File: config.mk
export PLATFORM = asap7
export DESIGN_NAME = core_sequencer
export DESIGN_NICKNAME = d
export VERILOG_FILES = /design/src/rtl/core_sequencer.sv
export SDC_FILE = /design/constraint.sdc
export NUM_CORES = 1
export LEC_CHECK = 0
export BUFFER_PORTS_ARGS = -buffer_cell BUFx2_ASAP7_75t_R
export CAP_MARGIN = 20
export CORE_UTILIZATION = 46
export CORNER = BC
export CTS_CLUSTER_SIZE = 10
export DETAILED_ROUTE_END_ITERATION = 10
export PLACE_DENSITY = 0.78
export SLEW_MARGIN = 10
export SYNTH_ARGS = -nofsm -noshare
export SYNTH_HDL_FRONTEND = slang
export SYNTH_SLANG_ARGS = --single-unit
File: constraint.sdc
# times in ps, capacitances in fF
create_clock -name clk -period 240 [get_ports clk]
set_clock_uncertainty 5 [all_clocks]
set_input_delay 24 -clock clk [delete_from_list [all_inputs] [get_ports clk]]
set_output_delay 24 -clock clk [all_outputs]
set_load 5 [all_outputs]
File: src/rtl/core_sequencer.sv
// core_sequencer: multi-cycle FETCH/DECODE/EXEC/MEM/WB control FSM that owns the PC.
// Define CORE_PERF_CNT_EN to add the cycle_cnt / retire_cnt performance counters.
module core_sequencer #(
  parameter int unsigned         LEN_WORD = 32,
  parameter logic [LEN_WORD-1:0] RESET_PC = '0
) (
  input  logic                clk,
  input  logic                rst,
  output logic [LEN_WORD-1:0] pc,
  output logic                imem_req,
  input  logic                imem_valid,
  output logic                inst_we,
  input  logic                dec_alu,
  input  logic                dec_mem,
  input  logic                dec_mem_store,
  input  logic                dec_jump,
  input  logic                dec_branch,
  input  logic                dec_subst,
  input  logic                br_taken,
  input  logic [LEN_WORD-1:0] jump_target,
  input  logic [LEN_WORD-1:0] branch_target,
  output logic                dmem_req,
  output logic                dmem_we,
  input  logic                dmem_done,
  output logic                rf_we,
  output logic                halted,
  output logic [2:0]          state
`ifdef CORE_PERF_CNT_EN
  ,
  output logic [63:0]         cycle_cnt,
  output logic [63:0]         retire_cnt
`endif
);

  typedef enum logic [2:0] {
    S_FETCH  = 3'd0,
    S_DECODE = 3'd1,
    S_EXEC   = 3'd2,
    S_MEM    = 3'd3,
    S_WB     = 3'd4,
    S_HALT   = 3'd7
  } state_t;

  state_t              state_q;
  state_t              state_d;
  logic [LEN_WORD-1:0] pc_q;
  logic                any_class;
  logic                wb_writes_rf;

  assign any_class    = dec_alu | dec_mem | dec_jump | dec_branch | dec_subst;
  assign wb_writes_rf = dec_alu | dec_subst | dec_jump | (dec_mem & ~dec_mem_store);

  always_ff @(posedge clk) begin
    if (rst) begin
      state_q <= S_FETCH;
    end else begin
      state_q <= state_d;
    end
  end

  // Encodings 5/6 fall into the default arm and are trapped in HALT.
  always_comb begin
    state_d = state_q;
    case (state_q)
      S_FETCH:  if (imem_valid) state_d = S_DECODE;
      S_DECODE: state_d = any_class ? S_EXEC : S_HALT;
      S_EXEC:   state_d = dec_mem ? S_MEM : S_WB;
      S_MEM:    if (dmem_done) state_d = S_WB;
      S_WB:     state_d = S_FETCH;
      S_HALT:   state_d = S_HALT;
      default:  state_d = S_HALT;
    endcase
  end

  always_comb begin
    imem_req = 1'b0;
    inst_we  = 1'b0;
    dmem_req = 1'b0;
    dmem_we  = 1'b0;
    rf_we    = 1'b0;
    halted   = 1'b0;
    case (state_q)
      S_FETCH: begin
        imem_req = 1'b1;
        inst_we  = imem_valid;
      end
      S_MEM: begin
        dmem_req = 1'b1;
        dmem_we  = dec_mem_store;
      end
      S_WB:    rf_we  = wb_writes_rf;
      S_HALT:  halted = 1'b1;
      default: ;
    endcase
  end

  // Jump wins over a taken branch when both class flags are raised.
  always_ff @(posedge clk) begin
    if (rst) begin
      pc_q <= RESET_PC;
    end else if (state_q == S_WB) begin
      if (dec_jump) begin
        pc_q <= jump_target;
      end else if (dec_branch && br_taken) begin
        pc_q <= branch_target;
      end else begin
        pc_q <= pc_q + LEN_WORD'(4);
      end
    end
  end

  assign pc    = pc_q;
  assign state = state_q;

`ifdef CORE_PERF_CNT_EN
  logic [63:0] cycle_q;
  logic [63:0] retire_q;

  always_ff @(posedge clk) begin
    if (rst) begin
      cycle_q  <= '0;
      retire_q <= '0;
    end else begin
      if (state_q != S_HALT) cycle_q  <= cycle_q + 64'd1;
      if (state_q == S_WB)   retire_q <= retire_q + 64'd1;
    end
  end

  assign cycle_cnt  = cycle_q;
  assign retire_cnt = retire_q;
`endif

endmodule

File: asap7_excerpts/config.mk
# Some lines of asap7/config.mk
# The design's config.mk overrides what is set with ?=.
export DONT_USE_CELLS          = *x1p*_ASAP7* *xp*_ASAP7*
export DONT_USE_CELLS          += SDF* ICG*
export IO_PLACER_H             ?= M4
export IO_PLACER_V             ?= M5
export PLACE_DENSITY ?= 0.60
export MIN_ROUTING_LAYER       ?= M2
export MIN_CLK_ROUTING_LAYER   ?= M4
export MAX_ROUTING_LAYER       ?= M7
File: asap7_excerpts/tech.lef
# Some lines of asap7/lef/asap7_tech_1x_201209.lef
LAYER M2
  TYPE ROUTING ;
  DIRECTION HORIZONTAL ;
  WIDTH 0.018 ;
  PITCH 0.045 0.036 ;
END M2
LAYER M3
  TYPE ROUTING ;
  DIRECTION VERTICAL ;
  PITCH 0.036 ;
  WIDTH 0.018 ;
END M3
LAYER M4
  TYPE ROUTING ;
  DIRECTION HORIZONTAL ;
  PITCH 0.048 ;
  WIDTH 0.024 ;
END M4
LAYER M5
  TYPE ROUTING ;
  DIRECTION VERTICAL ;
  PITCH 0.048 ;
  WIDTH 0.024 ;
END M5
LAYER M6
  TYPE ROUTING ;
  DIRECTION HORIZONTAL ;
  PITCH 0.064 ;
  WIDTH 0.032 ;
END M6
LAYER M7
  TYPE ROUTING ;
  DIRECTION VERTICAL ;
  PITCH 0.064 ;
  WIDTH 0.032 ;
  TYPE ROUTING ;
  DIRECTION VERTICAL ;
END M7
# Some lines of asap7/lef/asap7sc7p5t_28_R_1x_220121a.lef
SITE asap7sc7p5t
  CLASS CORE ;
  SIZE 0.054 BY 0.270 ;
END asap7sc7p5t
File: asap7_excerpts/setRC.tcl
# Some lines of asap7/setRC.tcl
# Resistance in kohm and capacitance in fF, per um of wire. Final timing uses extracted values instead.
set_layer_rc -layer M2 -resistance 4.62311E-02 -capacitance 1.84542E-01
set_layer_rc -layer M3 -resistance 3.63251E-02 -capacitance 1.53955E-01
set_layer_rc -layer M4 -resistance 2.03083E-02 -capacitance 1.89434E-01
set_layer_rc -layer M5 -resistance 1.93005E-02 -capacitance 1.71593E-01
set_layer_rc -layer M6 -resistance 1.18619E-02 -capacitance 1.76146E-01
set_layer_rc -layer M7 -resistance 1.25311E-02 -capacitance 1.47030E-01
set_wire_rc -signal -resistance 3.23151E-02 -capacitance 1.73323E-01
set_wire_rc -clock -resistance 5.13971E-02 -capacitance 1.44549E-01
File: asap7_excerpts/cells.lib
/* An excerpt, not the whole library; the values are those that the flow read. Cells: for some kinds
   of gate, the type with the most total area after synthesis of run 1. Some cells of the worst
   setup path after synthesis of run 1 are included. Delay tables are given for some arcs of that
   path, cut to the rows and columns near its slews and loads. Where several tables fit an arc's
   edges, the slowest sets its delay; tables that set no delay on this path are left out. Further
   tables are examples, with their first few index points only. All files have the units and
   conditions of the first. Other cells, attributes and tables are omitted. */
/* asap7/lib/NLDM/asap7sc7p5t_AO_RVT_FF_nldm_211120.lib.gz */
library (asap7sc7p5t_AO_RVT_FF_nldm_211120) {
  delay_model : table_lookup;
  capacitive_load_unit (1,ff);
  leakage_power_unit : "1pW";
  time_unit : "1ps";
  voltage_unit : "1V";
  input_threshold_pct_fall : 50;
  input_threshold_pct_rise : 50;
  nom_temperature : 0;
  nom_voltage : 0.77;
  output_threshold_pct_fall : 50;
  output_threshold_pct_rise : 50;
  slew_lower_threshold_pct_fall : 10;
  slew_lower_threshold_pct_rise : 10;
  slew_upper_threshold_pct_fall : 90;
  slew_upper_threshold_pct_rise : 90;
  operating_conditions (PVT_0P77V_0C) {
    process : 1;
    temperature : 0;
    voltage : 0.77;
  }
  lu_table_template (delay_template_7x7_x1) {
    variable_1 : input_net_transition;
    variable_2 : total_output_net_capacitance;
  }
  cell (AO21x1_ASAP7_75t_R) {
    area : 0.08748;
    leakage_power () {
      value : 82.0151;
    }
    pin (Y) {
      direction : output;
      function : "(A1 * A2) + (B)";
      max_capacitance : 46.08;
      timing () {
        related_pin : "A2";
        timing_sense : positive_unate;
        timing_type : combinational;
        cell_fall (delay_template_7x7_x1) {
          index_1 ("10, 20");
          index_2 ("0.72, 1.44, 2.88");
          values ( \
            "14.8948, 17.0571, 20.8193", \
            "17.4909, 19.6835, 23.4778" \
          );
        }
      }
    }
    pin (A1) {
      direction : input;
      capacitance : 0.620008;
      rise_capacitance : 0.620008;
      fall_capacitance : 0.611597;
    }
    pin (A2) {
      direction : input;
      capacitance : 0.634173;
      rise_capacitance : 0.634173;
      fall_capacitance : 0.634001;
    }
    pin (B) {
      direction : input;
      capacitance : 0.634463;
      rise_capacitance : 0.626818;
      fall_capacitance : 0.634463;
    }
  }
  cell (AO221x1_ASAP7_75t_R) {
    area : 0.1458;
    pin (Y) {
      direction : output;
      function : "(A1 * A2) + (B1 * B2) + (C)";
      max_capacitance : 46.08;
      timing () {
        related_pin : "B1";
        timing_sense : positive_unate;
        timing_type : combinational;
        when : "(A1 * !A2 * B2 * !C)";
        cell_fall (delay_template_7x7_x1) {
          index_1 ("5, 10, 20");
          index_2 ("0.72, 1.44");
          values ( \
            "18.9433, 21.4987", \
            "20.1739, 22.728", \
            "22.983, 25.516" \
          );
        }
      }
    }
    pin (A1) {
      direction : input;
      capacitance : 0.524398;
      rise_capacitance : 0.51688;
      fall_capacitance : 0.524398;
    }
    pin (A2) {
      direction : input;
      capacitance : 0.490212;
      rise_capacitance : 0.487368;
      fall_capacitance : 0.490212;
    }
    pin (B1) {
      direction : input;
      capacitance : 0.570435;
      rise_capacitance : 0.570421;
      fall_capacitance : 0.570435;
    }
    pin (B2) {
      direction : input;
      capacitance : 0.537586;
      rise_capacitance : 0.537586;
      fall_capacitance : 0.532511;
    }
    pin (C) {
      direction : input;
      capacitance : 0.534412;
      rise_capacitance : 0.526688;
      fall_capacitance : 0.534412;
    }
  }
  cell (AOI21x1_ASAP7_75t_R) {
    area : 0.11664;
    pin (Y) {
      direction : output;
      function : "(!A1 * !B) + (!A2 * !B)";
      max_capacitance : 23.04;
      timing () {
        related_pin : "A1";
        timing_sense : negative_unate;
        timing_type : combinational;
        cell_rise (delay_template_7x7_x1) {
          index_1 ("5, 10, 20, 40");
          index_2 ("0.36, 0.72");
          values ( \
            "5.96814, 7.00437", \
            "6.90835, 8.06032", \
            "8.19471, 9.52115", \
            "10.0914, 11.7436" \
          );
        }
      }
    }
    pin (A1) {
      direction : input;
      capacitance : 1.23979;
      rise_capacitance : 1.22328;
      fall_capacitance : 1.23979;
    }
    pin (A2) {
      direction : input;
      capacitance : 1.08977;
      rise_capacitance : 1.08884;
      fall_capacitance : 1.08977;
    }
    pin (B) {
      direction : input;
      capacitance : 1.24162;
      rise_capacitance : 1.24162;
      fall_capacitance : 1.23913;
    }
  }
}
/* asap7/lib/NLDM/asap7sc7p5t_INVBUF_RVT_FF_nldm_220122.lib.gz */
library (asap7sc7p5t_INVBUF_RVT_FF_nldm_211120) {
  lu_table_template (delay_template_7x7_x1) {
    variable_1 : input_net_transition;
    variable_2 : total_output_net_capacitance;
  }
  cell (BUFx6f_ASAP7_75t_R) {
    area : 0.1458;
    pin (Y) {
      direction : output;
      function : "A";
      max_capacitance : 184.32;
      timing () {
        related_pin : "A";
        timing_sense : positive_unate;
        timing_type : combinational;
        cell_fall (delay_template_7x7_x1) {
          index_1 ("20, 40, 80");
          index_2 ("5.76, 11.52, 23.04");
          values ( \
            "18.0847, 20.795, 25.6444", \
            "22.59, 25.426, 30.38", \
            "28.9333, 31.9833, 37.1106" \
          );
        }
      }
    }
    pin (A) {
      direction : input;
      capacitance : 1.33316;
      rise_capacitance : 1.33316;
      fall_capacitance : 1.32962;
    }
  }
}
/* asap7/lib/NLDM/asap7sc7p5t_OA_RVT_FF_nldm_211120.lib.gz */
library (asap7sc7p5t_OA_RVT_FF_nldm_211120) {
  cell (OA211x2_ASAP7_75t_R) {
    area : 0.11664;
    leakage_power () {
      value : 109.87;
    }
    pin (Y) {
      direction : output;
      function : "(A1 * B * C) + (A2 * B * C)";
      max_capacitance : 92.16;
    }
    pin (A1) {
      direction : input;
      capacitance : 0.541166;
      rise_capacitance : 0.536639;
      fall_capacitance : 0.541166;
    }
    pin (A2) {
      direction : input;
      capacitance : 0.570419;
      rise_capacitance : 0.570067;
      fall_capacitance : 0.570419;
    }
    pin (B) {
      direction : input;
      capacitance : 0.437017;
      rise_capacitance : 0.437017;
      fall_capacitance : 0.430291;
    }
    pin (C) {
      direction : input;
      capacitance : 0.447261;
      rise_capacitance : 0.447261;
      fall_capacitance : 0.439142;
    }
  }
}
/* asap7/lib/NLDM/asap7sc7p5t_SIMPLE_RVT_FF_nldm_211120.lib.gz */
library (asap7sc7p5t_SIMPLE_RVT_FF_nldm_250407) {
  lu_table_template (delay_template_7x7) {
    variable_1 : input_net_transition;
    variable_2 : total_output_net_capacitance;
  }
  cell (OR3x1_ASAP7_75t_R) {
    area : 0.08748;
    cell_leakage_power : 72.8067;
    leakage_power () {
      value : 72.8067;
    }
    pin (Y) {
      direction : output;
      function : "(A) + (B) + (C)";
      max_capacitance : 46.08;
    }
    pin (A) {
      direction : input;
      capacitance : 0.653695;
      rise_capacitance : 0.653695;
      fall_capacitance : 0.652467;
    }
    pin (B) {
      direction : input;
      capacitance : 0.613187;
      rise_capacitance : 0.60146;
      fall_capacitance : 0.613187;
    }
    pin (C) {
      direction : input;
      capacitance : 0.646268;
      rise_capacitance : 0.633163;
      fall_capacitance : 0.646268;
    }
  }
  cell (OR5x1_ASAP7_75t_R) {
    area : 0.11664;
    pin (Y) {
      direction : output;
      function : "(A) + (B) + (C) + (D) + (E)";
      max_capacitance : 46.08;
      timing () {
        related_pin : "D";
        timing_sense : positive_unate;
        timing_type : combinational;
        cell_fall (delay_template_7x7) {
          index_1 ("5, 10");
          index_2 ("0.72, 1.44, 2.88");
          values ( \
            "31.0154, 34.1902, 39.3472", \
            "31.9488, 35.1254, 40.2692" \
          );
        }
      }
    }
    pin (A) {
      direction : input;
      capacitance : 0.56734;
      rise_capacitance : 0.56734;
      fall_capacitance : 0.565436;
    }
    pin (B) {
      direction : input;
      capacitance : 0.522478;
      rise_capacitance : 0.511084;
      fall_capacitance : 0.522478;
    }
    pin (C) {
      direction : input;
      capacitance : 0.520474;
      rise_capacitance : 0.508527;
      fall_capacitance : 0.520474;
    }
    pin (D) {
      direction : input;
      capacitance : 0.52088;
      rise_capacitance : 0.508005;
      fall_capacitance : 0.52088;
    }
    pin (E) {
      direction : input;
      capacitance : 0.561649;
      rise_capacitance : 0.547954;
      fall_capacitance : 0.561649;
    }
  }
  cell (OR5x2_ASAP7_75t_R) {
    area : 0.13122;
    pin (Y) {
      direction : output;
      function : "(A) + (B) + (C) + (D) + (E)";
      max_capacitance : 92.16;
      timing () {
        related_pin : "E";
        timing_sense : positive_unate;
        timing_type : combinational;
        cell_fall (delay_template_7x7) {
          index_1 ("10, 20, 40, 80");
          index_2 ("2.88, 5.76, 11.52");
          values ( \
            "43.2119, 48.9314, 58.1752", \
            "44.6497, 50.3752, 59.6173", \
            "47.094, 52.8211, 62.0677", \
            "50.6032, 56.4196, 65.7553" \
          );
        }
      }
    }
    pin (A) {
      direction : input;
      capacitance : 0.567263;
      rise_capacitance : 0.567263;
      fall_capacitance : 0.565762;
    }
    pin (B) {
      direction : input;
      capacitance : 0.522543;
      rise_capacitance : 0.511176;
      fall_capacitance : 0.522543;
    }
    pin (C) {
      direction : input;
      capacitance : 0.520554;
      rise_capacitance : 0.508496;
      fall_capacitance : 0.520554;
    }
    pin (D) {
      direction : input;
      capacitance : 0.52043;
      rise_capacitance : 0.507623;
      fall_capacitance : 0.52043;
    }
    pin (E) {
      direction : input;
      capacitance : 0.562403;
      rise_capacitance : 0.54886;
      fall_capacitance : 0.562403;
    }
  }
}
/* asap7/lib/NLDM/asap7sc7p5t_SEQ_RVT_FF_nldm_220123.lib */
library (asap7sc7p5t_SEQ_RVT_FF_nldm_220123) {
  lu_table_template (delay_template_7x7) {
    variable_1 : input_net_transition;
    variable_2 : total_output_net_capacitance;
  }
  power_lut_template (passive_power_template_7x1) {
    variable_1 : input_transition_time;
  }
  cell (DFFHQNx1_ASAP7_75t_R) {
    area : 0.2916;
    leakage_power () {
      value : 150.698;
    }
    pin (QN) {
      direction : output;
      function : "IQN";
      max_capacitance : 46.08;
      timing () {
        related_pin : "CLK";
        timing_sense : non_unate;
        timing_type : rising_edge;
        cell_fall (delay_template_7x7) {
          index_1 ("5, 10");
          index_2 ("2.88, 5.76");
          values ( \
            "41.5655, 50.4255", \
            "43.095, 51.954" \
          );
        }
      }
    }
    pin (CLK) {
      direction : input;
      capacitance : 0.52201;
      rise_capacitance : 0.517449;
      fall_capacitance : 0.52201;
      internal_power () {
        when : "(!D * !QN)";
        fall_power (passive_power_template_7x1) {
          index_1 ("5, 10");
          values ( \
            "0.729938, 0.724046" \
          );
        }
      }
    }
    pin (D) {
      direction : input;
      capacitance : 0.62135;
      rise_capacitance : 0.62135;
      fall_capacitance : 0.619256;
    }
    ff (IQN,IQNN) {
      clocked_on : "CLK";
      next_state : "!D";
    }
  }
}
======== Use of the excerpt's cells after synthesis of run 1 ========
cells by type
  library cell                   number  total area (um2)
  DFFHQNx1                       35      10.206
  AO21x1                         44      3.849
  OA211x2                        25      2.916
  OR3x1                          33      2.887
  AOI21x1                        14      1.633
  AO221x1                        8       1.166
  OR5x1                          6       0.700
  BUFx6f                         1       0.146
  OR5x2                          1       0.131
  types not in the excerpt (24)  193     16.359
  all cells                      360     39.993

======== Cell delays on the worst setup path before layout of run 1 ========
Ideal clock, no wire load.
start of the path
  path type ............................... reg-to-reg
  clock arrival at the launching flip-flop .. 0.0 ps
arc by arc
  library cell  timing arc  edge in and out  slew at the input (ps)  load capacitance (fF)  arc delay (ps)
  DFFHQNx1      CLK to QN   rise to fall     0.0                     4.48                   45.0
  OR5x2         E to Y      fall to fall     32.2                    4.24                   48.9
  OR4x2         B to Y      fall to fall     21.7                    4.53                   39.6
  BUFx6f        A to Y      fall to fall     20.3                    7.20                   18.8
  OR5x1         D to Y      fall to fall     9.9                     1.25                   34.2
  AO21x1        A2 to Y     fall to fall     14.5                    0.57                   15.6
  AO221x1       B1 to Y     fall to fall     6.9                     1.24                   21.3
  AOI21x1       A1 to Y     fall to rise     11.4                    0.62                   7.9
at the end point
  data arrival time ....................... 231.3 ps
  data required time ...................... 220.7 ps
  slack ................................... -10.6 ps

==> metrics.yaml, run 1 <==
status: "completed"
rsz0062_at_grt: "no"
cp_data_required_time_ps: 267
routed_wl_microns: 1110
synth-seq-cells: 35
drive_gt1_frac: 0.471
arrival_ps: 262
yosysSeqAreaShare: 0.255
clock_path_buffers: 2
cts_tree: "built"
grt_pass1_vias: 3855
coreArea_sq_um: 85.3
irDropWorstVdd_v: 0.00479
cpMostUsedCell: "OA21x2"
period_minus_slack_ps: 235
hold-path-cell-count: 3
fin_crit_sh: 0.981
cts_buffers: 5
io_buffers: 115
ant_nets: 0
drtIter0Drc: 110
fill_cells: 471
timing.rr.start: "pc[4]"
initial_utilization: 0.469
cellLeakagePower_nw: 34.7
r2r_end: "pc[17]"
fmax_ghz: 4.25
endpoint_kind: "flip-flop"
synth_top_area_frac: 0.255
fin_cells: 548
root_buffer: "BUFx2"
synthCells: 360
hold_path_class: "primary input to flip-flop"
syn-cell-area_sq_um: 40.0
power_density_mw_per_mm2: 12800
drv_cap: 0
critPathMaxStageDelay_ps: 48
post-route-util: 0.605
place.gp.congestion: 0.599
rows: 34
synth_nets: 435
pin_count: 116
worst_path_max_delay_cell: "OR5x2"
wl_per_cell_microns: 2.03
gr-usage-all-layers: 0.107
wl_m2_microns: 371
ff2ff_path_depth: 7
wl_m4_microns: 168
grt_start_max_net_pins: 36
nNetsFinal: 554
setup_viol_count_final: 0
antenna_cells: 0
placedCellCount: 537
fp.dieH_microns: 11.3
crit_fanout: 8
startpoint: "pc[4]"
cp-start-kind: "flip-flop"
vias_per_cell: 7.21
reg2reg_slack_ps: 5
gr-total-overflow: 0
crit_chain: "OR5x2 > OR4x2 > BUFx3 > OR3x1 > AOI21x1 > OA21x2 > OA21x2"
die_x_microns: 11.3
drc: 0
cts_max_level: 2
timing_worst_setup_path_type: "flip-flop to flip-flop"
dr.pass1.iters: 5
total_power_mw: 0.659
clk_latency_ps: 40
area_growth_pct: 29.0
maxSlewHeadroom: 0.706
clock_sinks: 35
crit_end: "pc[17]"
mostFrequentLayoutCells: "BUFx2, INVx1, AO21x1"
timing.final.max_slew_violations: 0
final_hold_viol_count: 0
setup_tns_ps: 0
dpl.hpwl_microns: 874
synth_area_leaders: "DFFHQNx1, AO21x1, OA211x2"
synth_cell_type_count: 33
clkTransAtPathRegs_ps: 27
dieArea_sq_um: 128
grt_pass1_wl_microns: 1740
num_vias: 3952
synth_warnings: 1
avgSynthCellArea_sq_um: 0.111
final_common_cell: "BUFx2"
tightest_slew_ps: 94.0
wl_m3_microns: 530
synth_top_cell_by_area: "DFFHQNx1"
## Yosys cell counts
| cell type | number |
|---|---|
| AND2x2 | 16 |
| AND3x1 | 11 |
| AND4x1 | 2 |
| AO21x1 | 44 |
| AO221x1 | 8 |
| AO22x1 | 4 |
| AO31x2 | 1 |
| AO32x1 | 10 |
| AOI211x1 | 1 |
| AOI21x1 | 14 |
| AOI221x1 | 1 |
| AOI22x1 | 1 |
| BUFx2 | 24 |
| BUFx3 | 3 |
| BUFx6f | 1 |
| DFFHQNx1 | 35 |
| INVx1 | 47 |
| NAND2x1 | 16 |
| NOR2x1 | 6 |
| NOR3x1 | 1 |
| OA211x2 | 25 |
| OA21x2 | 19 |
| OAI21x1 | 5 |
| OR2x2 | 8 |
| OR2x4 | 1 |
| OR3x1 | 33 |
| OR3x2 | 1 |
| OR4x1 | 10 |
| OR4x2 | 2 |
| OR5x1 | 6 |
| OR5x2 | 1 |
| XNOR2x1 | 1 |
| XNOR2x2 | 2 |
## where the power goes
group	switching [mW]	leakage [nW]	internal [mW]
Combinational	0.113	28.0	0.0985
Sequential	0.0107	5.81	0.238
Clock	0.0817	0.946	0.117
Total	0.206	34.7	0.453
## layer usage
metal	part of all wire	up-vias	track usage
M7	0	-	0
M3	0.48	298	0.219
M5	0.038	0	0.0313
M2	0.33	2048	0.220
M6	0	0	0
M1	-	1539	-
M4	0.15	67	0.0482
## critical path: cells and delay by family (launching register included)
kind	cells	cell delay [ps]
AO/OA/AOI/OAI	3	41
buffers and inverters	1	24
flip-flops	1	41
AND/OR/NAND/NOR	3	116
## cell families (layout without fill, tap and decap cells)
kind of cell | count (synthesis) | in the layout | synth area share
buffers and inverters | 75 | 195 | 0.105
AND/OR/NAND/NOR | 114 | 114 | 0.264
XOR/XNOR | 3 | 3 | 0.0124
AO/OA/AOI/OAI | 133 | 133 | 0.363
flip-flops | 35 | 35 | 0.255
## area by class of cell
| type | count | area [sq um] | area share |
|---|---|---|---|
| Sequential cell | 35 | 10.2 | 0.198 |
| Timing Repair Buffer | 140 | 10.6 | 0.205 |
| Multi-Input combinational cell | 250 | 25.6 | 0.497 |
| Clock buffer | 8 | 1.11 | 0.0215 |
| Inverter | 47 | 2.06 | 0.0399 |
| Tap cell | 68 | 1.98 | 0.0384 |
## stage by stage
step / area (sq um) / setup slack (ps) / hold slack, ps
global placement: 50.2 / 8.43 / 41.3
finish: 51.6 / 4.55 / 4.29
CTS: 51.6 / 4.41 / 2.66
detailed placement: 50.2 / 4.60 / 41.6
global route: 51.6 / 0.588 / 1.84
floorplan: 40.0 / -4.02 / 28.3
## sequential cells by signal, indices dropped and copies added, names as in the netlist
name / flops
state: 3
pc: 32
## worst min path at each step
stage / slack [ps] / startpoint / end
after floorplan: 28 / dec_mem / state[2]
after global placement: 41 / pc[20] / pc[20]
after detailed placement: 42 / pc[20] / pc[20]
after CTS: 3 / jump_target[28] / pc[28]
after global routing: 2 / jump_target[28] / pc[28]
final: 4 / jump_target[28] / pc[28]
## what timing repair did
| action | CTS | global route |
|---|---|---|
| gates resized for setup | 1 | 1 |
| endpoints found under the hold margin | 5 | 0 |
| hold buffers | 3 | 0 |
| setup endpoints to repair | 1 | 1 |
| cloned | 0 | 0 |
| setup buffers | 0 | 0 |
(Power assumes the default switching activity.)
==> run 2, diff against run 1 <==
--- a/config.mk
+++ b/config.mk
@@ -5,13 +5,14 @@
 export SDC_FILE = /design/constraint.sdc
 export NUM_CORES = 1
 export LEC_CHECK = 0
+export ABC_AREA = 1
 export BUFFER_PORTS_ARGS = -buffer_cell BUFx2_ASAP7_75t_R
 export CAP_MARGIN = 20
-export CORE_UTILIZATION = 46
+export CORE_UTILIZATION = 48
 export CORNER = BC
 export CTS_CLUSTER_SIZE = 10
 export DETAILED_ROUTE_END_ITERATION = 10
-export PLACE_DENSITY = 0.78
+export PLACE_DENSITY = 0.79
 export SLEW_MARGIN = 10
 export SYNTH_ARGS = -nofsm -noshare
 export SYNTH_HDL_FRONTEND = slang
==> metrics.yaml, run 2 <==
synth_top_area_frac: 0.210  # -0.0447
endpoint_kind: "output pin"
status: "completed"
clkTransAtPathRegs_ps: 26  # about the same
path_buf_inv: 3  # +2
initial_utilization: 0.499  # +0.0303
cp_data_required_time_ps: 211  # -56 ps
fin_area_sq_um: 58.8  # +14%
crit_chain: "INVx2 > BUFx3 > NOR2x1 > AND3x1 > BUFx2"
yosysSeqAreaShare: 0.210  # -0.0447
postCtsSetupRepairBufs: 0  # unchanged
die_x_microns: 12.1  # +6.4%
maxSlewHeadroom: 0.752  # +0.0459
cts_max_level: 2  # unchanged
synth_top_cell_by_area: "DFFHQNx1"
wl_m4_microns: 154  # -8.3%
critPathMaxStageDelay_ps: 55  # +7 ps
mostFrequentLayoutCells: "BUFx2, NOR2x1, NAND2x1"
drtIter0Drc: 80  # -27%
dr.pass1.iters: 4  # -1
p_int_mw: 0.488  # +7.8%
ant_nets: 0  # unchanged
root_buffer: "BUFx2"
final_common_cell: "BUFx2"
synth-xor-area-share: 0.0171  # +0.00474
cellLeakagePower_nw: 35.8  # +3.2%
crit_family: "buffers and inverters"
clock_path_buffers: 2  # unchanged
synth_area_leaders: "DFFHQNx1, NOR2x1, NAND2x1"
cts_buffers: 5  # unchanged
grt_pass1_vias: 4190  # +8.7%
grt_start_max_net_pins: 26  # -28%
wl_m2_microns: 423  # +14%
place.gp.congestion: 0.576  # -3.8%
final_hold_viol_count: 0  # unchanged
synthCells: 450  # +25%
drc: 0  # unchanged
setup_tns_ps: 0  # unchanged
switching_power_mw: 0.332  # +62%
ctsResizeCount: 0  # -1
synth-seq-cells: 35  # unchanged
pwr-share-seq: 0.358  # -0.019
irDropWorstVdd_v: 0.00427  # -11%
cp-start-kind: "flip-flop"
ys_top_cells_by_count: "NOR2x1, NAND2x1, INVx1, OA21x2, AO21x1"
crit_fanout: 23  # +15
arrival_ps: 193  # -69 ps
dpl.hpwl_microns: 951  # +8.9%
pin_count: 116  # unchanged
switching_share: 0.405  # +0.0928
routed_wl_microns: 1190  # +6.9%
power_density_mw_per_mm2: 14000  # +9.3%
yosys.area_share.simple: 0.306  # +0.0428
whs_ps: 2.52  # -1.76 ps
tightest_slew_ps: 79.3  # -14.7 ps
fin_ws_ps: 17.6  # +13.1 ps
gr-total-overflow: 0  # unchanged
rsz0062_at_grt: "no"
antenna_cells: 0  # unchanged
fp.dieH_microns: 12.1  # +6.4%
grt_pass1_wl_microns: 1940  # +11%
num_vias: 4164  # +5.4%
area_growth_pct: 21.2
clk_latency_ps: 39  # about the same
ys_async_sr_fraction: 0  # unchanged
synth_nets: 525  # +21%
comb_power_share: 0.468  # +0.146
vias_per_cell: 6.58  # -8.8%
io_buffers: 115  # unchanged
place_area_sq_um: 57.9  # +15%
synth_compound_gate_area_share: 0.373  # +0.00965
synth_fa_ha_area_frac: 0  # unchanged
hold_path_class: "primary input to flip-flop"
clock_sinks: 35  # unchanged
avgSynthCellArea_sq_um: 0.108  # -3.0%
synth_comb_area_leader: "compound AO/OA/AOI/OAI gates"
drive_gt1_frac: 0.376  # -0.0947
fill_cells: 569  # +21%
dieArea_sq_um: 145  # +13%
timing_worst_setup_path_type: "flip-flop to output pin"
wl_m3_microns: 570  # +7.5%
gr-usage-all-layers: 0.100  # -0.00627
coreArea_sq_um: 97.1  # +14%
rows: 36  # +5.9%
fmax_ghz: 4.50  # +5.9%
synth_warnings: 1  # unchanged
cts_tree: "built"
pre_cts_slack_ps: 39.8  # +35.2 ps
syn-cell-area_sq_um: 48.5  # +21%
synth_flop_cell: "DFFHQNx1"
p_clk_frac: 0.173  # -0.128
period_minus_slack_ps: 222  # -13.1 ps
setup_viol_count_final: 0  # unchanged
wl_per_cell_microns: 1.88  # -7.4%
drv_cap: 0  # unchanged
nNetsFinal: 636  # +15%
fin_crit_sh: 0.927  # -0.0544
synth_cell_type_count: 32  # -3.0%
largest_reg_flops: 32  # unchanged
timing.final.max_slew_violations: 0  # unchanged
yosysMostFrequentCell: "NOR2x1"
worst_path_max_delay_cell: "DFFHQNx1"
## run 2: layout make-up
| type | instances | area [sq um] | area share |
|---|---|---|---|
| clock buffer | 7 | 0.714 | 0.0122 |
| multi-input combinational | 333 | 33.8 | 0.575 |
| timing repair buffer | 125 | 9.23 | 0.157 |
| sequential | 35 | 10.2 | 0.174 |
| inverter | 61 | 2.76 | 0.0469 |
| tap | 72 | 2.10 | 0.0357 |
## run 2: metrics by stage
step,instances,utilization,power [mW]
floorplan,450,-,0.605
global placement,624,0.597,0.682
detailed placement,624,0.597,0.687
CTS,633,0.605,0.824
global route,633,0.605,0.845
finish,633,0.605,0.820
## run 2: repair_timing
action / CTS / global route
setup endpoints to repair: 0 / 0
hold buffers: 2 / 0
hold endpoints to repair: 1 / 0
## run 2: metal layers
layer / part of all wire / vias up / track usage
M7: 0 / - / 0
M2: 0.36 / 2131 / 0.214
M4: 0.13 / 50 / 0.0437
M5: 0.034 / 0 / 0.0241
M1: - / 1693 / -
M3: 0.48 / 290 / 0.204
M6: 0 / 0 / 0
## run 2: kinds of logic (layout without fill, tap and decap cells)
logic type | count (synthesis) | after routing
buf+inv | 82 | 193
flops | 35 | 35
xor+xnor | 5 | 5
simple gates | 159 | 159
compound gates | 169 | 169
## run 2: worst paths after layout
kind / startpoint / end / slack [ps] / cells past startpoint
worst max-delay path: state[2] / dmem_we / 18 / 5
worst min-delay path: branch_target[13] / pc[13] / 3 / 4
worst max register to register: state[2] / pc[15] / 33 / 7
worst min register to register: pc[18] / pc[18] / 50 / 2
## run 2: worst min-delay path, delay by kind of cell
kind,cells,cell delay (ps)
AOI/OAI and AO/OA,3,24
buffers and inverters,1,11
## run 2: power groups by stage
stage | Combinational, mW | Clock (mW) | Sequential (mW)
after floorplan | 0.306 | 0 | 0.298
after global placement | 0.379 | 0 | 0.303
after detailed placement | 0.384 | 0 | 0.304
after CTS | 0.385 | 0.144 | 0.294
after global routing | 0.399 | 0.150 | 0.296
final | 0.384 | 0.142 | 0.294
==> run 3, diff against run 2 <==
--- a/config.mk
+++ b/config.mk
@@ -8,11 +8,11 @@
 export ABC_AREA = 1
 export BUFFER_PORTS_ARGS = -buffer_cell BUFx2_ASAP7_75t_R
 export CAP_MARGIN = 20
-export CORE_UTILIZATION = 48
+export CORE_UTILIZATION = 50
 export CORNER = BC
 export CTS_CLUSTER_SIZE = 10
 export DETAILED_ROUTE_END_ITERATION = 10
-export PLACE_DENSITY = 0.79
+export PLACE_DENSITY = 0.78
 export SLEW_MARGIN = 10
 export SYNTH_ARGS = -nofsm -noshare
 export SYNTH_HDL_FRONTEND = slang
==> constraint.sdc (replaced) <==
# times in ps, capacitances in fF
create_clock -name clk -period 260 [get_ports clk]
set_clock_uncertainty 5 [all_clocks]
set_input_delay 26 -clock clk [delete_from_list [all_inputs] [get_ports clk]]
set_output_delay 26 -clock clk [all_outputs]
set_load 5 [all_outputs]
==> metrics.yaml, run 3 (synthesis results as in run 2) <==
reg2reg_slack_ps: 49  # +16 ps
setup_tns_ps: 0  # unchanged
vias_per_cell: 6.66  # +1.3%
cp-start-kind: "flip-flop"
endpoint_kind: "output pin"
wl_m3_microns: 562  # -1.4%
num_vias: 4203  # +0.94%
power_density_mw_per_mm2: 12300  # -12%
rows: 36  # unchanged
fin_crit_sh: 0.862
min_from: "branch_target[18]"
ctsResizeCount: 0  # unchanged
fin_area_sq_um: 58.4  # -0.62%
path_buf_inv: 3  # unchanged
irDropWorstVdd_v: 0.00364  # -15%
cts_max_level: 2  # unchanged
place_area_sq_um: 57.8  # -0.15%
drtIter0Drc: 74  # -7.5%
clock_path_buffers: 2  # unchanged
root_buffer: "BUFx2"
placedCellCount: 623  # -0.16%
dieArea_sq_um: 140  # -3.3%
drv_cap: 0  # unchanged
dpl.hpwl_microns: 930  # -2.3%
crit_family: "buffers and inverters"
antenna_cells: 0  # unchanged
clk_latency_ps: 38  # about the same
routed_wl_microns: 1160  # -2.7%
tightest_slew_ps: 80.9  # +1.61 ps
gr-usage-all-layers: 0.103  # +0.00241
drive_gt1_frac: 0.374  # -0.00223
seq_area_sq_um: 10.2  # unchanged
grt_start_max_net_pins: 26  # unchanged
fmax_ghz: 4.46
hold-path-cell-count: 4  # unchanged
setup_viol_count_final: 0  # unchanged
drc: 0  # unchanged
grt_pass1_wl_microns: 1870  # -3.3%
status: "completed"
initial_utilization: 0.510  # +0.0110
wl_per_cell_microns: 1.83  # -2.4%
fp.dieH_microns: 11.8  # -1.7%
nNetsFinal: 635  # -0.16%
crit_chain: "INVx2 > BUFx3 > NOR2x1 > AND3x1 > BUFx2"
coreArea_sq_um: 95.0  # -2.2%
fin_ws_ps: 35.9  # +18.3 ps
io_buffers: 115  # unchanged
holdPathEnd: "pc[18]"
dr.pass1.iters: 4  # unchanged
multi_input_area_sq_um: 33.8  # unchanged
largest_reg_flops: 32  # unchanged
period_minus_slack_ps: 224
fill_cells: 588  # +3.3%
gr-total-overflow: 0  # unchanged
fin_cells: 631  # -0.32%
die_x_microns: 11.8  # -1.7%
final_hold_viol_count: 0  # unchanged
hold_path_class: "primary input to flip-flop"
clkTransAtPathRegs_ps: 25  # about the same
timing_worst_setup_path_type: "flip-flop to output pin"
cp_data_required_time_ps: 229  # +18 ps
wl_m4_microns: 138  # -10%
grt_pass1_vias: 4204  # +0.33%
wl_m2_microns: 415  # -1.9%
maxSlewHeadroom: 0.747  # -0.00503
cts_buffers: 5  # unchanged
path_depth: 5  # unchanged
crit_fanout: 23  # unchanged
mostFrequentLayoutCells: "BUFx2, NOR2x1, NAND2x1"
whs_ps: 5.25  # +2.72 ps
timing.rr.start: "state[0]"
arrival_ps: 193  # about the same
rsz0062_at_grt: "no"
pre_cts_slack_ps: 57.8  # +18.0 ps
r2r_end: "pc[15]"
area_growth_pct: 20.5
cellLeakagePower_nw: 35.5  # -1.0%
pin_count: 116  # unchanged
ant_nets: 0  # unchanged
timing.final.max_slew_violations: 0  # unchanged
ff2ff_path_depth: 6  # -1
critPathMaxStageDelay_ps: 55  # about the same
clock_sinks: 35  # unchanged
worst_path_max_delay_cell: "DFFHQNx1"
cts_tree: "built"
final_common_cell: "BUFx2"
place.gp.congestion: 0.587  # +1.9%
-- run 3: area by class of cell --
cell class / instances / share of cell area
well taps: 72 / 0.0359
multi-input cells: 333 / 0.578
repair buffers: 124 / 0.156
flip-flops and latches: 35 / 0.175
inverters: 61 / 0.0472
clock buffers: 6 / 0.00749
-- run 3: how the worst max path moves through the flow --
stage	startpoint	endpoint	slack [ps]
5_1_grt	state[2]	dmem_we	29
6_report	state[2]	dmem_we	36
2_1_floorplan	pc[2]	pc[12]	74
3_5_place_dp	state[0]	pc[15]	58
3_3_place_gp	pc[2]	pc[22]	60
4_1_cts	state[2]	dmem_we	36
-- run 3: metrics by stage --
step / util / power [mW]
detailed placement: 0.609 / 0.629
finish: 0.615 / 0.719
floorplan: - / 0.558
CTS: 0.615 / 0.720
global route: 0.615 / 0.740
global placement: 0.609 / 0.626
-- run 3: power by group --
group          internal, mW  switching [mW]
clock                0.0311          0.0671
sequential            0.241          0.0349
combinational         0.146           0.199
-- run 3: routing by layer --
| layer | vias up | part of all wire | track usage |
|---|---|---|---|
| M2 | 2194 | 0.36 | 0.209 |
| M5 | 0 | 0.035 | 0.0235 |
| M7 | - | 0 | 0 |
| M1 | 1691 | - | - |
| M4 | 55 | 0.12 | 0.0480 |
| M3 | 263 | 0.49 | 0.218 |
| M6 | 0 | 0 | 0 |
-- run 3: tightest hold or removal path: stages --
cell	delay, ps
BUFx2	11
OAI21x1	7
AO21x1	11
AOI21x1	6
-- run 3: what timing repair did --
| item | 4_1_cts | 5_1_grt |
|---|---|---|
| endpoints found under the hold margin | 1 | 0 |
| hold buffers | 2 | 0 |
| setup buffers | 0 | 0 |
